## src/rtl/ws2812b_frame_scheduler_if.sv

```systemverilog
// Host write port, frame request/status and serializer pixel stream of the
// WS2812B frame scheduler, bundled so host and scheduler agree on one signal set.
interface ws2812b_frame_scheduler_if;
  logic        wr_en;
  logic [7:0]  wr_addr;
  logic [23:0] wr_data;
  logic        start;
  logic        busy;
  logic        frame_done;
  logic [23:0] px_data;
  logic        px_valid;
  logic        px_ready;
  logic        latch;

  modport master (
    output wr_en, wr_addr, wr_data, start, px_ready,
    input  busy, frame_done, px_data, px_valid, latch
  );

  modport slave (
    input  wr_en, wr_addr, wr_data, start, px_ready,
    output busy, frame_done, px_data, px_valid, latch
  );
endinterface

```

## src/rtl/ws2812b_frame_scheduler.sv

```systemverilog
// Double-buffered WS2812B frame controller: snapshots the host pixel store,
// streams one GRB word per LED to the serializer, then holds the latch gap.
module ws2812b_frame_scheduler #(
  parameter int NUM_LEDS       = 4,
  parameter int RESET_CYCLES   = 2500,
  parameter int REFRESH_CYCLES = 0
) (
  input logic                      clock,
  input logic                      reset,
  ws2812b_frame_scheduler_if.slave bus
);

  typedef enum logic [1:0] {IDLE, SEND, LATCH} state_t;

  localparam logic [7:0]  LAST_IDX     = 8'(NUM_LEDS - 1);
  localparam logic [15:0] LATCH_LAST   = 16'(RESET_CYCLES - 1);
  localparam logic [23:0] REFRESH_LAST = 24'(REFRESH_CYCLES - 1);
  localparam bit          REFRESH_EN   = (REFRESH_CYCLES > 0);

  state_t      state_q, state_d;
  logic [7:0]  idx_q, idx_d;
  logic [15:0] latchCnt_q, latchCnt_d;
  logic [23:0] refreshCnt_q, refreshCnt_d;
  logic        pending_q, pending_d;
  logic [23:0] pxData_q, pxData_d;
  logic        frameDone_q, frameDone_d;

  logic [23:0] back_q  [NUM_LEDS];
  logic [23:0] back_d  [NUM_LEDS];
  logic [23:0] front_q [NUM_LEDS];

  logic        snapshot;
  logic [7:0]  nextIdx;
  logic [23:0] frontNext;
  logic        refreshHit;
  logic        requestNow;

  // Host writes land in back_d first so a snapshot taken in the same cycle sees them.
  always_comb begin
    back_d = back_q;
    for (int i = 0; i < NUM_LEDS; i++) begin
      if (bus.wr_en && (bus.wr_addr == 8'(i))) begin
        back_d[i] = bus.wr_data;
      end
    end
  end

  always_comb begin
    nextIdx   = idx_q + 8'd1;
    frontNext = '0;
    for (int i = 0; i < NUM_LEDS; i++) begin
      if (nextIdx == 8'(i)) begin
        frontNext = front_q[i];
      end
    end
  end

  assign refreshHit = REFRESH_EN && (refreshCnt_q == REFRESH_LAST);
  assign requestNow = pending_q | bus.start;

  always_comb begin
    state_d      = state_q;
    idx_d        = idx_q;
    latchCnt_d   = latchCnt_q;
    refreshCnt_d = refreshCnt_q;
    pending_d    = pending_q;
    pxData_d     = pxData_q;
    frameDone_d  = 1'b0;
    snapshot     = 1'b0;

    case (state_q)
      IDLE: begin
        if (bus.start || refreshHit) begin
          snapshot     = 1'b1;
          state_d      = SEND;
          idx_d        = '0;
          refreshCnt_d = '0;
          pxData_d     = back_d[0];
        end else if (REFRESH_EN) begin
          refreshCnt_d = refreshCnt_q + 24'd1;
        end
      end

      SEND: begin
        pending_d = requestNow;
        if (bus.px_ready) begin
          if (idx_q == LAST_IDX) begin
            state_d    = LATCH;
            latchCnt_d = '0;
          end else begin
            idx_d    = nextIdx;
            pxData_d = frontNext;
          end
        end
      end

      LATCH: begin
        if (latchCnt_q == LATCH_LAST) begin
          frameDone_d = 1'b1;
          // A request seen during the frame chains straight into a fresh one.
          if (requestNow) begin
            pending_d    = 1'b0;
            snapshot     = 1'b1;
            state_d      = SEND;
            idx_d        = '0;
            refreshCnt_d = '0;
            pxData_d     = back_d[0];
          end else begin
            state_d = IDLE;
          end
        end else begin
          latchCnt_d = latchCnt_q + 16'd1;
          pending_d  = requestNow;
        end
      end

      default: state_d = IDLE;
    endcase
  end

  always_ff @(posedge clock) begin
    if (reset) begin
      state_q      <= IDLE;
      idx_q        <= '0;
      latchCnt_q   <= '0;
      refreshCnt_q <= '0;
      pending_q    <= 1'b0;
      pxData_q     <= '0;
      frameDone_q  <= 1'b0;
      for (int i = 0; i < NUM_LEDS; i++) begin
        back_q[i]  <= '0;
        front_q[i] <= '0;
      end
    end else begin
      state_q      <= state_d;
      idx_q        <= idx_d;
      latchCnt_q   <= latchCnt_d;
      refreshCnt_q <= refreshCnt_d;
      pending_q    <= pending_d;
      pxData_q     <= pxData_d;
      frameDone_q  <= frameDone_d;
      back_q       <= back_d;
      if (snapshot) begin
        front_q <= back_d;
      end
    end
  end

  assign bus.busy       = (state_q != IDLE);
  assign bus.px_valid   = (state_q == SEND);
  assign bus.latch      = (state_q == LATCH);
  assign bus.px_data    = pxData_q;
  assign bus.frame_done = frameDone_q;

endmodule

```

## src/flat_wrapper.sv

```systemverilog
// flat-port wrapper written by rule: the top's interface ports become plain ports
module ws2812b_frame_scheduler_flat 
#(
  parameter int NUM_LEDS       = 4,
  parameter int RESET_CYCLES   = 2500,
  parameter int REFRESH_CYCLES = 0
)
  (clock, reset, bus_wr_en, bus_wr_addr, bus_wr_data, bus_start, bus_px_ready, bus_busy, bus_frame_done, bus_px_data, bus_px_valid, bus_latch);
  ws2812b_frame_scheduler_if bus_i ();
  input logic clock;
  input logic reset;
  input wire logic [$bits(bus_i.wr_en)-1:0] bus_wr_en;
  input wire logic [$bits(bus_i.wr_addr)-1:0] bus_wr_addr;
  input wire logic [$bits(bus_i.wr_data)-1:0] bus_wr_data;
  input wire logic [$bits(bus_i.start)-1:0] bus_start;
  input wire logic [$bits(bus_i.px_ready)-1:0] bus_px_ready;
  output wire logic [$bits(bus_i.busy)-1:0] bus_busy;
  output wire logic [$bits(bus_i.frame_done)-1:0] bus_frame_done;
  output wire logic [$bits(bus_i.px_data)-1:0] bus_px_data;
  output wire logic [$bits(bus_i.px_valid)-1:0] bus_px_valid;
  output wire logic [$bits(bus_i.latch)-1:0] bus_latch;
  assign bus_i.wr_en = bus_wr_en;
  assign bus_i.wr_addr = bus_wr_addr;
  assign bus_i.wr_data = bus_wr_data;
  assign bus_i.start = bus_start;
  assign bus_i.px_ready = bus_px_ready;
  assign bus_busy = bus_i.busy;
  assign bus_frame_done = bus_i.frame_done;
  assign bus_px_data = bus_i.px_data;
  assign bus_px_valid = bus_i.px_valid;
  assign bus_latch = bus_i.latch;
  ws2812b_frame_scheduler #(.NUM_LEDS(NUM_LEDS), .RESET_CYCLES(RESET_CYCLES), .REFRESH_CYCLES(REFRESH_CYCLES)) u_core (.clock(clock), .reset(reset), .bus(bus_i));
endmodule
```

## config.mk

```make
export PLATFORM = asap7
export DESIGN_NAME = ws2812b_frame_scheduler_flat
export DESIGN_NICKNAME = d
export VERILOG_FILES = /design/src/rtl/ws2812b_frame_scheduler_if.sv /design/src/rtl/ws2812b_frame_scheduler.sv /design/src/flat_wrapper.sv
export SDC_FILE = /design/constraint.sdc
export NUM_CORES = 1
export LEC_CHECK = 0
export CAP_MARGIN = 25
export CELL_PAD_IN_SITES_DETAIL_PLACEMENT = 2
export CELL_PAD_IN_SITES_GLOBAL_PLACEMENT = 2
export CORE_MARGIN = 1.2
export CORE_UTILIZATION = 35
export CORNER = BC
export CTS_CLUSTER_SIZE = 20
export DETAILED_ROUTE_END_ITERATION = 8
export DONT_BUFFER_PORTS = 1
export PLACE_DENSITY_LB_ADDON = 0.12
export SETUP_SLACK_MARGIN = 50.0
export SLEW_MARGIN = 30
export SYNTH_ARGS = -nofsm -noshare
export SYNTH_HDL_FRONTEND = slang
export SYNTH_SLANG_ARGS = --single-unit
```

## constraint.sdc

```tcl
# times in ps, capacitances in fF
create_clock -name clock -period 300 [get_ports clock]
set_input_delay 45 -clock clock [delete_from_list [all_inputs] [get_ports clock]]
set_output_delay 45 -clock clock [all_outputs]
set_load 1 [all_outputs]
```

Yosys cells after proc, flatten, opt, wreduce, memory -nomap -nowiden
Cells that the tools add are included.

Bits in latches: 0. Flip-flop bits (word level): 244. Memories kept: 0. Bits in read-only memories: 0. Output and inout bits: 28. Input bits: 37. Memory bits (writable): 0.

Mux-type cells: 38. Shift operators: 0. Equality and inequality tests: 18. $add $sub $neg: 2. Reductions and logical operators: 15. Divide/modulo/power cells: 0. Bitwise logic cells: 2. Order comparisons: 0. Multiply operators: 0.

Operator list (number): $mux 24 (13); $pmux 24 s3 (1); $mux 16 (3); $eq 8x2->1 const B (5); $mux 8 (5); $pmux 16 s2 (1); $pmux 8 s3 (1); $add 16x1->16 const B (1); $eq 16x12->1 const B (1); $eq 8x1->1 const B (2); $logic_not 8->1 (2); $add 8x1->8 const B (1); $mux 2 (4); $ne 2x2->1 const B (4); $reduce_and 4->1 (2); $mux 1 (7); $ne 2x1->1 const B (3); $pmux 2 s3 (1); $reduce_and 6->1 (1); $logic_and 1x1->1 (4); $pmux 1 s2 (2); $reduce_bool 2->1 (2); $ne 3x2->1 const B (1); $reduce_bool 3->1 (1); other kinds (7) (7).

Depth between registers and ports, before layout
Gate-level depths: netlist of run 1.

Depth after elaboration: 9. Depth in mapped cells: 9. Mapped depth without buffers: 6.

Worst setup path after synthesis of run 1
OpenSTA, ideal clock, no wires.

Path type: register to register. Start point: register u_core.latchCnt_q[0]. End point: register u_core.idx_q[3]. Slack: 60.1 ps. Stages on the path, launching flop included: 8. Required time: 285.0 ps. Arrival time: 224.9 ps. Cells stage by stage: DFFHQNx1 > OR4x1 > OR4x1 > OA21x2 > BUFx2 > OR4x1 > XOR2x2 > AND2x2.

Cells in the longest elaborated chain, start to end: 3.

Ends and longest elaborated chain: start, declared (RTL line ws2812b_frame_scheduler.sv:22) `logic [15:0] latchCnt_q, latchCnt_d;`; start signal, assigned (RTL line ws2812b_frame_scheduler.sv:137) `latchCnt_q <= latchCnt_d;`; $eq 16x12->1 (RTL line ws2812b_frame_scheduler.sv:98) `if (latchCnt_q == LATCH_LAST) begin`; $ne 2x1->1 (no source line); $reduce_and 6->1 (no source line); end signal, assigned (RTL line ws2812b_frame_scheduler.sv:136) `idx_q <= idx_d;`; end, declared (RTL line ws2812b_frame_scheduler.sv:21) `logic [7:0] idx_q, idx_d;`.

No other way between the ends. A chain may end at the register's enable or synchronous reset.

Worst setup path after layout of run 1
Start point: register u_core.latchCnt_q[0]. End point: register u_core.pxData_q[6] (netlist: u_core.bus.px_data[6]).

Cells in the longest elaborated chain, start to end: 3.

Ends and longest elaborated chain: $eq 16x12->1 (RTL line ws2812b_frame_scheduler.sv:98); $ne 2x1->1 (no source line); $reduce_and 6->1 (no source line); end signal, assigned (RTL line ws2812b_frame_scheduler.sv:140) `pxData_q <= pxData_d;`; end, declared (RTL line ws2812b_frame_scheduler.sv:25) `logic [23:0] pxData_q, pxData_d;`.

No other way between the ends.

==> qor.csv, run 1 <==
metric,value,unit
CTS sink cnt,244,
most frequent cells in the layout,"243 x DFFHQNx1, 188 x NAND2x1, 111 x OA211x2",
DR iter-0 viols,175,
NumNets Final,1209,
min Tclk post-route,245,ps
GR Overflow Total,0,
area grow syn2layout,8.73,%
vias per std cell,7.55,
H-tree Lvls,1,
dpl cells,1221,
Num CTS Buffers,30,
final setup violation count,0,
via count,10174,
crit-path cells,"OR4x1, OR4x1, OA21x2, OR2x6, BUFx4f, OA22x2, OAI22x1",
Syn Area/Cell,0.139,sq um
Cells after Synth,1121,
"Cell Area, Synth",156,sq um
total power,2.63,mW
largest net degree at the start of global routing,51,
setup slack after layout,54.8,ps
die span in x,23.5,um
Max-Cap Viols,0,
first-pass iteration count of the detailed router,3,
# DRC,0,
Root Driver,BUFx4,
setup TNS,0,ps
PD cells,15500,nW/um^2
RePlAce Congestion,0.518,
Max-slew headroom,34.2,%
"Max stage delay cell, worst path",DFFHQNx2,
fraction of registers with async set/reset,0,%
Synth Register Bits,244,
Placement Setup Slack,43.3,ps
Worst setup EP type,flop,
final worst path period share,81.7,%
M3 wire length,1850,um
WS Path Type,reg2reg,
most common flop cell mapped by yosys,DFFHQNx1,
share of cells above drive strength 1,43.7,%
startpoint types,flop,
Routed Antenna Nets,0,
Area contributors post-synth,"DFFHQNx1 46%, NAND2x1 11%, OA211x2 8.3%",
status,"finished, final reports clean",
CP Max Fanout,25,
Die Ht,23.5,um
placed instance area,156,sq um
fin cells,1347,
fmax,4080,MHz
transition time of the tightest slew-check pin,210,ps
Rows,77,
cell area after layout,170,sq um
post-layout util,38.8,%
GRT Util Overall,7.82,%
later-pin clock latency in the skew report,77,ps
M4 WL,136,um
fillers,2459,
CTS tree,built,
wl on M2,1600,um
clock buffer depth,3,
# IOs,65,
diode count,0,
first-pass GRT wire length,5530,um
VDD IR max,4930,uV
worst min path class,in2reg,
Yosys warning total,1,
arrival time of the worst setup path,304,ps
"Data required, critical path",359,ps
clk slew on worst S/H paths,13,ps
Routed WL per cell,2.73,um
Yosys top cell area share,45.5,%
final hold slack,4.69,ps
Core Area,438,sq um
# port buffers,0,
RSZ-0062 raised after global routing,no,
register area share after synthesis,45.5,%
synth unique cells,30,
max-slew violations,0,
Leak,111,nW
number of global-route vias before repair,9718,
initial cell density of the core,35.7,%
"most common cell after layout, fill and taps aside",DFFHQNx1,
detailed placement HPWL,2190,um
"slowest stage delay, CP",47,ps
"Top cell by count, worst path",OR4x1,
routed wire length,3680,um
post-synth net total,1158,
Die ar.,554,sq um
Final Hold Fails,0,
cell accounting for the most synthesized area,DFFHQNx1,
Clock Skew,5.66,ps
==> repair_timing <==
item,CTS,global route
hold buffers,67,2
gates cloned,0,0
hold endpoints to repair,205,3
endpoints found under the setup margin,75,41
setup buffers,0,4
gates resized for setup,5,1
==> routing by layer <==
metal,up-vias,part of all wire (%),global-route usage [%]
M1,3969,-,-
M2,5857,43,18.3
M3,267,50,16.5
M4,81,3.7,1.54
M5,0,2.7,1.48
M6,0,0,0
M7,-,0,0
==> cells by family (layout without fill, tap and decap cells) <==
family | Yosys count | in the layout | share of synthesized area [%]
XOR/XNOR | 4 | 4 | 0.411
AND/OR/NAND/NOR | 392 | 392 | 22.3
flip-flops | 244 | 244 | 45.5
buffers and inverters | 149 | 221 | 6.87
AO/OA/AOI/OAI | 332 | 332 | 24.9
==> final timing paths <==
path                                             start                endpoint  slack [ps]  cells after the start
worst max-delay path              u_core.latchCnt_q[0]   u_core.bus.px_data[6]          55                      7
worst min-delay path                             reset  u_core.bus.px_data[22]           5                      2
worst max register to register    u_core.latchCnt_q[0]   u_core.bus.px_data[6]          55                      7
worst min register to register  u_core.bus.px_data[16]  u_core.bus.px_data[16]          46                      2
==> flip-flops by register name (all words and copies together) (netlist names) <==
name	count
u_core.latchCnt_q	16
u_core.state_q	2
u_core.front_q	96
u_core.bus.px_data	24
u_core.back_q	96
u_core.bus.frame_done	1
u_core.pending_q	1
u_core.idx_q	8
==> cell type report <==
class	instances	area, sq um	area share, %
Inverter	62	2.74	1.61
Sequential cell	244	71.2	41.9
Clock buffer	53	7.81	4.60
Multi-Input combinational cell	728	74.5	43.9
Timing Repair Buffer	106	9.17	5.40
Tap cell	154	4.49	2.64
==> cell usage after synthesis (11+ instances only) <==
cell	count
OA22x2	25
OA211x2	111
NAND2x1	188
OR3x1	20
OA21x2	94
AOI21x1	11
OR2x2	15
OA222x2	17
AO21x1	33
BUFx3	16
NOR2x1	39
INVx1	62
OR4x1	15
AND2x2	92
DFFHQNx1	244
BUFx2	62
OAI21x1	15
AND3x1	13
OAI22x1	18
==> critical path, delay by kind of cell (launching register included) <==
kind | cells | cell delay (ps)
AND/OR/NAND/NOR | 3 | 89
AO/OA/AOI/OAI | 3 | 56
buffers and inverters | 1 | 28
flip-flops | 1 | 47
==> power by group <==
| group | internal [mW] | leakage (nW) | switching (mW) |
|---|---|---|---|
| sequential | 1.28 | 40.0 | 0.0261 |
| clock | 0.638 | 6.52 | 0.455 |
| combinational | 0.109 | 64.7 | 0.125 |
No activity file was read; power rests on OpenSTA's default activity.
==> inputs of run 2 (changes only) <==
==> constraint.sdc (replaced) <==
# times in ps, capacitances in fF
create_clock -name clock -period 251 [get_ports clock]
set_input_delay 37.65 -clock clock [delete_from_list [all_inputs] [get_ports clock]]
set_output_delay 37.65 -clock clock [all_outputs]
set_load 1 [all_outputs]
==> run 2 against run 1 <==
  * The flow now finishes with violations (negative hold slack)
  * Maximum frequency increased by 11%
  * Core utilization increased by 4.4 points
  * Combinational power increased by 51%
  * Clock power increased by 22%
  * Global-route usage increased by 0.83 points
  * Final cell count increased by 11%
  * Clock-buffer cell count unchanged
  * Hold slack got worse by 46 ps
  * Worst setup slack got worse by 26 ps
  * Non-clock buffer count increased by 150
  * First-iteration DRC count increased by 14%
  * Critical endpoint is now u_core.bus.px_data[21]
  * Largest cell class unchanged
  * Largest power group unchanged
==> qor.csv, run 2 (synthesis gave the netlist of run 1 again) <==
metric,value,unit
CP Max Fanout,9,
# port buffers,0,
transition time of the tightest slew-check pin,86.8,ps
GR Overflow Total,0,
clk slew on worst S/H paths,13,ps
detailed placement HPWL,2370,um
Routed WL per cell,2.70,um
CTS tree,built,
setup TNS,0,ps
largest net degree at the start of global routing,49,
Routed Antenna Nets,0,
# DRC,0,
Rows,77,
post-layout util,43.2,%
first-pass GRT wire length,6140,um
later-pin clock latency in the skew report,76,ps
initial cell density of the core,35.7,%
arrival time of the worst setup path,284,ps
most frequent cells in the layout,"239 x DFFHQNx1, 157 x NAND2x1, 147 x BUFx2",
worst min path class,in2reg,
NumNets Final,1363,
VDD IR max,6930,uV
Core Area,438,sq um
GRT Util Overall,8.65,%
cts hold-fix bufs,139,
Worst setup EP type,flop,
r2r worst-path depth,7,
final setup violation count,0,
Root Driver,BUFx4,
RSZ-0062 raised after global routing,yes,
clock buffer depth,3,
Max-Cap Viols,0,
Die Ht,23.5,um
Multi-input gate area,77.7,sq um
DR iter-0 viols,199,
diode count,0,
Max-slew headroom,72.9,%
RePlAce Congestion,0.535,
via count,11060,
number of global-route vias before repair,10733,
Leak,136,nW
"Data required, critical path",313,ps
startpoint types,flop,
FF+latch area,71.2,sq um
PD cells,17200,nW/um^2
WS Path Type,reg2reg,
share of cells above drive strength 1,53.7,%
min Tclk post-route,222,ps
Hold Path Stages,1,
Die ar.,554,sq um
fmax,4510,MHz
CTS sink cnt,244,
violated checks,negative hold slack,
max-slew violations,0,
area grow syn2layout,21.0,%
Clock Skew,5.23,ps
Final Hold Fails,23,
H-tree Lvls,1,
"most common cell after layout, fill and taps aside",DFFHQNx1,
# IOs,65,
vias per std cell,7.37,
fillers,2623,
routed wire length,4060,um
final worst path period share,88.3,%
Num CTS Buffers,30,
first-pass iteration count of the detailed router,4,
final hold slack,-41.4,ps
status,"complete, but fails checks",
die span in x,23.5,um
[run 2: final timing paths]
check	startpoint	endpoint	slack, ps
max	u_core.latchCnt_q[0]	u_core.bus.px_data[21]	29
min	reset	u_core.latchCnt_q[9]	-41
max reg2reg	u_core.latchCnt_q[0]	u_core.bus.px_data[21]	29
min reg2reg	u_core.bus.px_data[1]	u_core.bus.px_data[1]	47
[run 2: power breakdown]
group	internal [mW]	total, mW	switching, mW	leakage, nW
Clock	0.780	1.33	0.550	6.66
Combinational	0.187	0.356	0.168	88.9
Sequential	1.53	1.56	0.0355	40.2
Total	2.49	3.25	0.753	136
[run 2: timing repair]
| item | 4_1_cts | 5_1_grt |
|---|---|---|
| pin swaps | 58 | 49 |
| cloned | 19 | 1 |
| gates resized for setup | 97 | 28 |
| hold endpoints to repair | 229 | 26 |
| setup endpoints to repair | 143 | 146 |
| setup buffers | 34 | 11 |
[run 2: worst max-delay path, stage by stage, from the launching register on]
cell	delay (ps)
DFFHQNx2	42
OR4x1	25
OR4x1	26
OA21x2	28
OR2x6	32
BUFx12f	20
OA22x2	20
OAI22x1	10
[run 2: stage by stage]
| stage | hold WS, ps | setup slack [ps] | area [sq um] | cells | total power, mW |
|---|---|---|---|---|---|
| finish | -41.4 | 29.3 | 189 | 1501 | 3.25 |
| global route | -48.6 | 24.4 | 189 | 1501 | 3.34 |
| CTS | -44.5 | 31.4 | 186 | 1489 | 3.25 |
| detailed placement | 39.7 | 13.4 | 159 | 1244 | 1.85 |
| global placement | 38.1 | 13.8 | 159 | 1244 | 1.85 |
| floorplan | 44.7 | 16.8 | 157 | 1121 | 1.84 |
[run 2: per-layer routing]
layer | vias up | wire [um] | track usage [%]
M1 | 4280 | - | -
M2 | 6385 | 1760 | 20.4
M3 | 309 | 2030 | 18.3
M4 | 86 | 154 | 1.45
M5 | 0 | 118 | 1.67
M6 | 0 | 0 | 0
M7 | - | 0 | 0
[run 2: area by class of cell]
type / count / area share [%]
sequential: 244 / 37.7
clock buffer: 53 / 4.20
multi-input combinational: 732 / 41.1
inverter: 62 / 1.47
tap: 154 / 2.38
timing repair buffer: 256 / 13.2
==> inputs of run 3 (changes only) <==
--- a/config.mk
+++ b/config.mk
@@ -9,7 +9,7 @@
 export CELL_PAD_IN_SITES_DETAIL_PLACEMENT = 2
 export CELL_PAD_IN_SITES_GLOBAL_PLACEMENT = 2
 export CORE_MARGIN = 1.2
-export CORE_UTILIZATION = 35
+export CORE_UTILIZATION = 43
 export CORNER = BC
 export CTS_CLUSTER_SIZE = 20
 export DETAILED_ROUTE_END_ITERATION = 8
==> run 3 against run 2 <==
  * The flow still finishes with violations (negative hold slack)
  * Core utilization increased by 9.1 points
  * Critical path depth increased by 1
  * Clock power about the same
  * Hold slack improved by 13 ps
  * Cell area decreased by 0.65%
  * Critical path type unchanged
==> qor.csv, run 3 (synthesis gave the netlist of run 1 again) <==
metric,value,unit
# port buffers,0,
Max-Cap Viols,0,
GR Overflow Total,0,
clk slew on worst S/H paths,12,ps
worst min path class,in2reg,
Root Driver,BUFx4,
P_sw,762,uW
routed wire length,4110,um
RePlAce Congestion,0.533,
Seq pwr share,48.1,%
Core Area,359,sq um
clock buffer depth,3,
clock share of power,41.4,%
DR iter-0 viols,164,
RSZ-0062 raised after global routing,yes,
Pint,2.49,mW
most frequent cells in the layout,"238 x DFFHQNx1, 158 x NAND2x1, 126 x BUFx2",
later-pin clock latency in the skew report,76,ps
largest net degree at the start of global routing,58,
# DRC,0,
diode count,0,
dpl cells,1222,
"Data required, critical path",321,ps
share of cells above drive strength 1,53.3,%
number of global-route vias before repair,10642,
max-slew violations,0,
Routed Antenna Nets,0,
VDD IR max,4310,uV
area grow syn2layout,20.2,%
startpoint types,flop,
first-pass GRT wire length,5920,um
PD cells,17300,nW/um^2
"Top cell by count, worst path",OR4x1,
die span in x,21.5,um
CTS sink cnt,244,
Rows,70,
Final Hold Fails,22,
Num CTS Buffers,30,
cts hold-fix bufs,119,
setup TNS,0,ps
"most common cell after layout, fill and taps aside",DFFHQNx1,
Leak,136,nW
Comb power frac,10.5,%
Clock Skew,6.12,ps
Max-slew headroom,57.9,%
vias per std cell,7.54,
WS Path Type,reg2reg,
# IOs,65,
sw frac,23.4,%
Routed WL per cell,2.78,um
NumNets Final,1352,
Die Ht,21.5,um
final hold slack,-28.5,ps
violated checks,negative hold slack,
final worst path period share,92.1,%
min Tclk post-route,231,ps
final setup violation count,0,
fmax,4330,MHz
arrival time of the worst setup path,301,ps
GRT Util Overall,10.1,%
"slowest stage delay, CP",44,ps
first-pass iteration count of the detailed router,4,
transition time of the tightest slew-check pin,135,ps
detailed placement HPWL,2250,um
via count,11153,
Die ar.,461,sq um
"Max stage delay cell, worst path",DFFHQNx2,
fin cells,1479,
Worst setup EP type,flop,
status,"complete, but fails checks",
CTS tree,built,
initial cell density of the core,43.5,%
H-tree Lvls,1,
crit-path cells,"OR4x1, OR4x1, OA21x2, BUFx6f, NOR2x2, BUFx12f, NAND2x1, OA211x2",
CP Max Fanout,18,
## run 3: cell types whose count changed in the layout (fill, tap and decap cells not counted), moves of 2 or more
cell / change
BUFx2: -21
BUFx3: +13
BUFx6f: -11
BUFx4f: +9
INVx2: -2
## run 3: area by class of cell
class,count,area [sq um]
Timing Repair Buffer,245,23.9
Tap cell,140,4.08
Fill cell,2260,171
Sequential cell,244,71.2
Multi-Input combinational cell,732,77.4
Clock inverter,1,0.350
Clock buffer,55,8.05
Inverter,62,2.78
## run 3: repair_timing
item	4_1_cts	5_1_grt
setup buffers	32	29
hold endpoints to repair	220	23
pin swaps	36	34
endpoints found under the setup margin	140	146
gates cloned	14	7
gates resized for setup	82	37
## run 3: per-stage QoR
stage	util, %	setup WS [ps]	total power [mW]	instance area [sq um]
after global placement	43.9	14.6	1.84	158
after detailed placement	43.9	13.7	1.85	158
final	52.3	19.9	3.25	188
after CTS	50.9	32.7	3.25	183
after floorplan	-	16.8	1.84	157
after global routing	52.3	17.5	3.33	188
## run 3: power groups by stage
stage | registers (mW) | clock network, mW | logic [mW]
after floorplan | 1.60 | 0 | 0.239
after global placement | 1.60 | 0 | 0.241
after detailed placement | 1.60 | 0 | 0.243
after CTS | 1.56 | 1.36 | 0.324
after global routing | 1.56 | 1.41 | 0.355
final | 1.56 | 1.35 | 0.341
## run 3: path summary, 6_finish.rpt
check | from | to | slack, ps | depth (start not counted)
setup / recovery | u_core.latchCnt_q[0] | u_core.front_q[95] | 20 | 8
hold / removal | reset | u_core.latchCnt_q[9] | -29 | 1
setup reg to reg | u_core.latchCnt_q[0] | u_core.front_q[95] | 20 | 8
hold reg to reg | u_core.bus.px_data[19] | u_core.bus.px_data[19] | 47 | 2
## run 3: per-layer routing
layer / up-vias / routed length, um / global-route usage [%]
M1: 4262 / - / -
M7: - / 0 / 0
M3: 395 / 2140 / 22.5
M4: 81 / 215 / 1.82
M2: 6415 / 1660 / 22.8
M5: 0 / 82 / 1.45
M6: 0 / 0 / 0
## run 3: worst max-delay path: cells and delay by family (launching register included)
family,cells,cell delay [ps]
buf+inv,2,37
flops,1,44
simple gates,4,79
compound gates,2,52
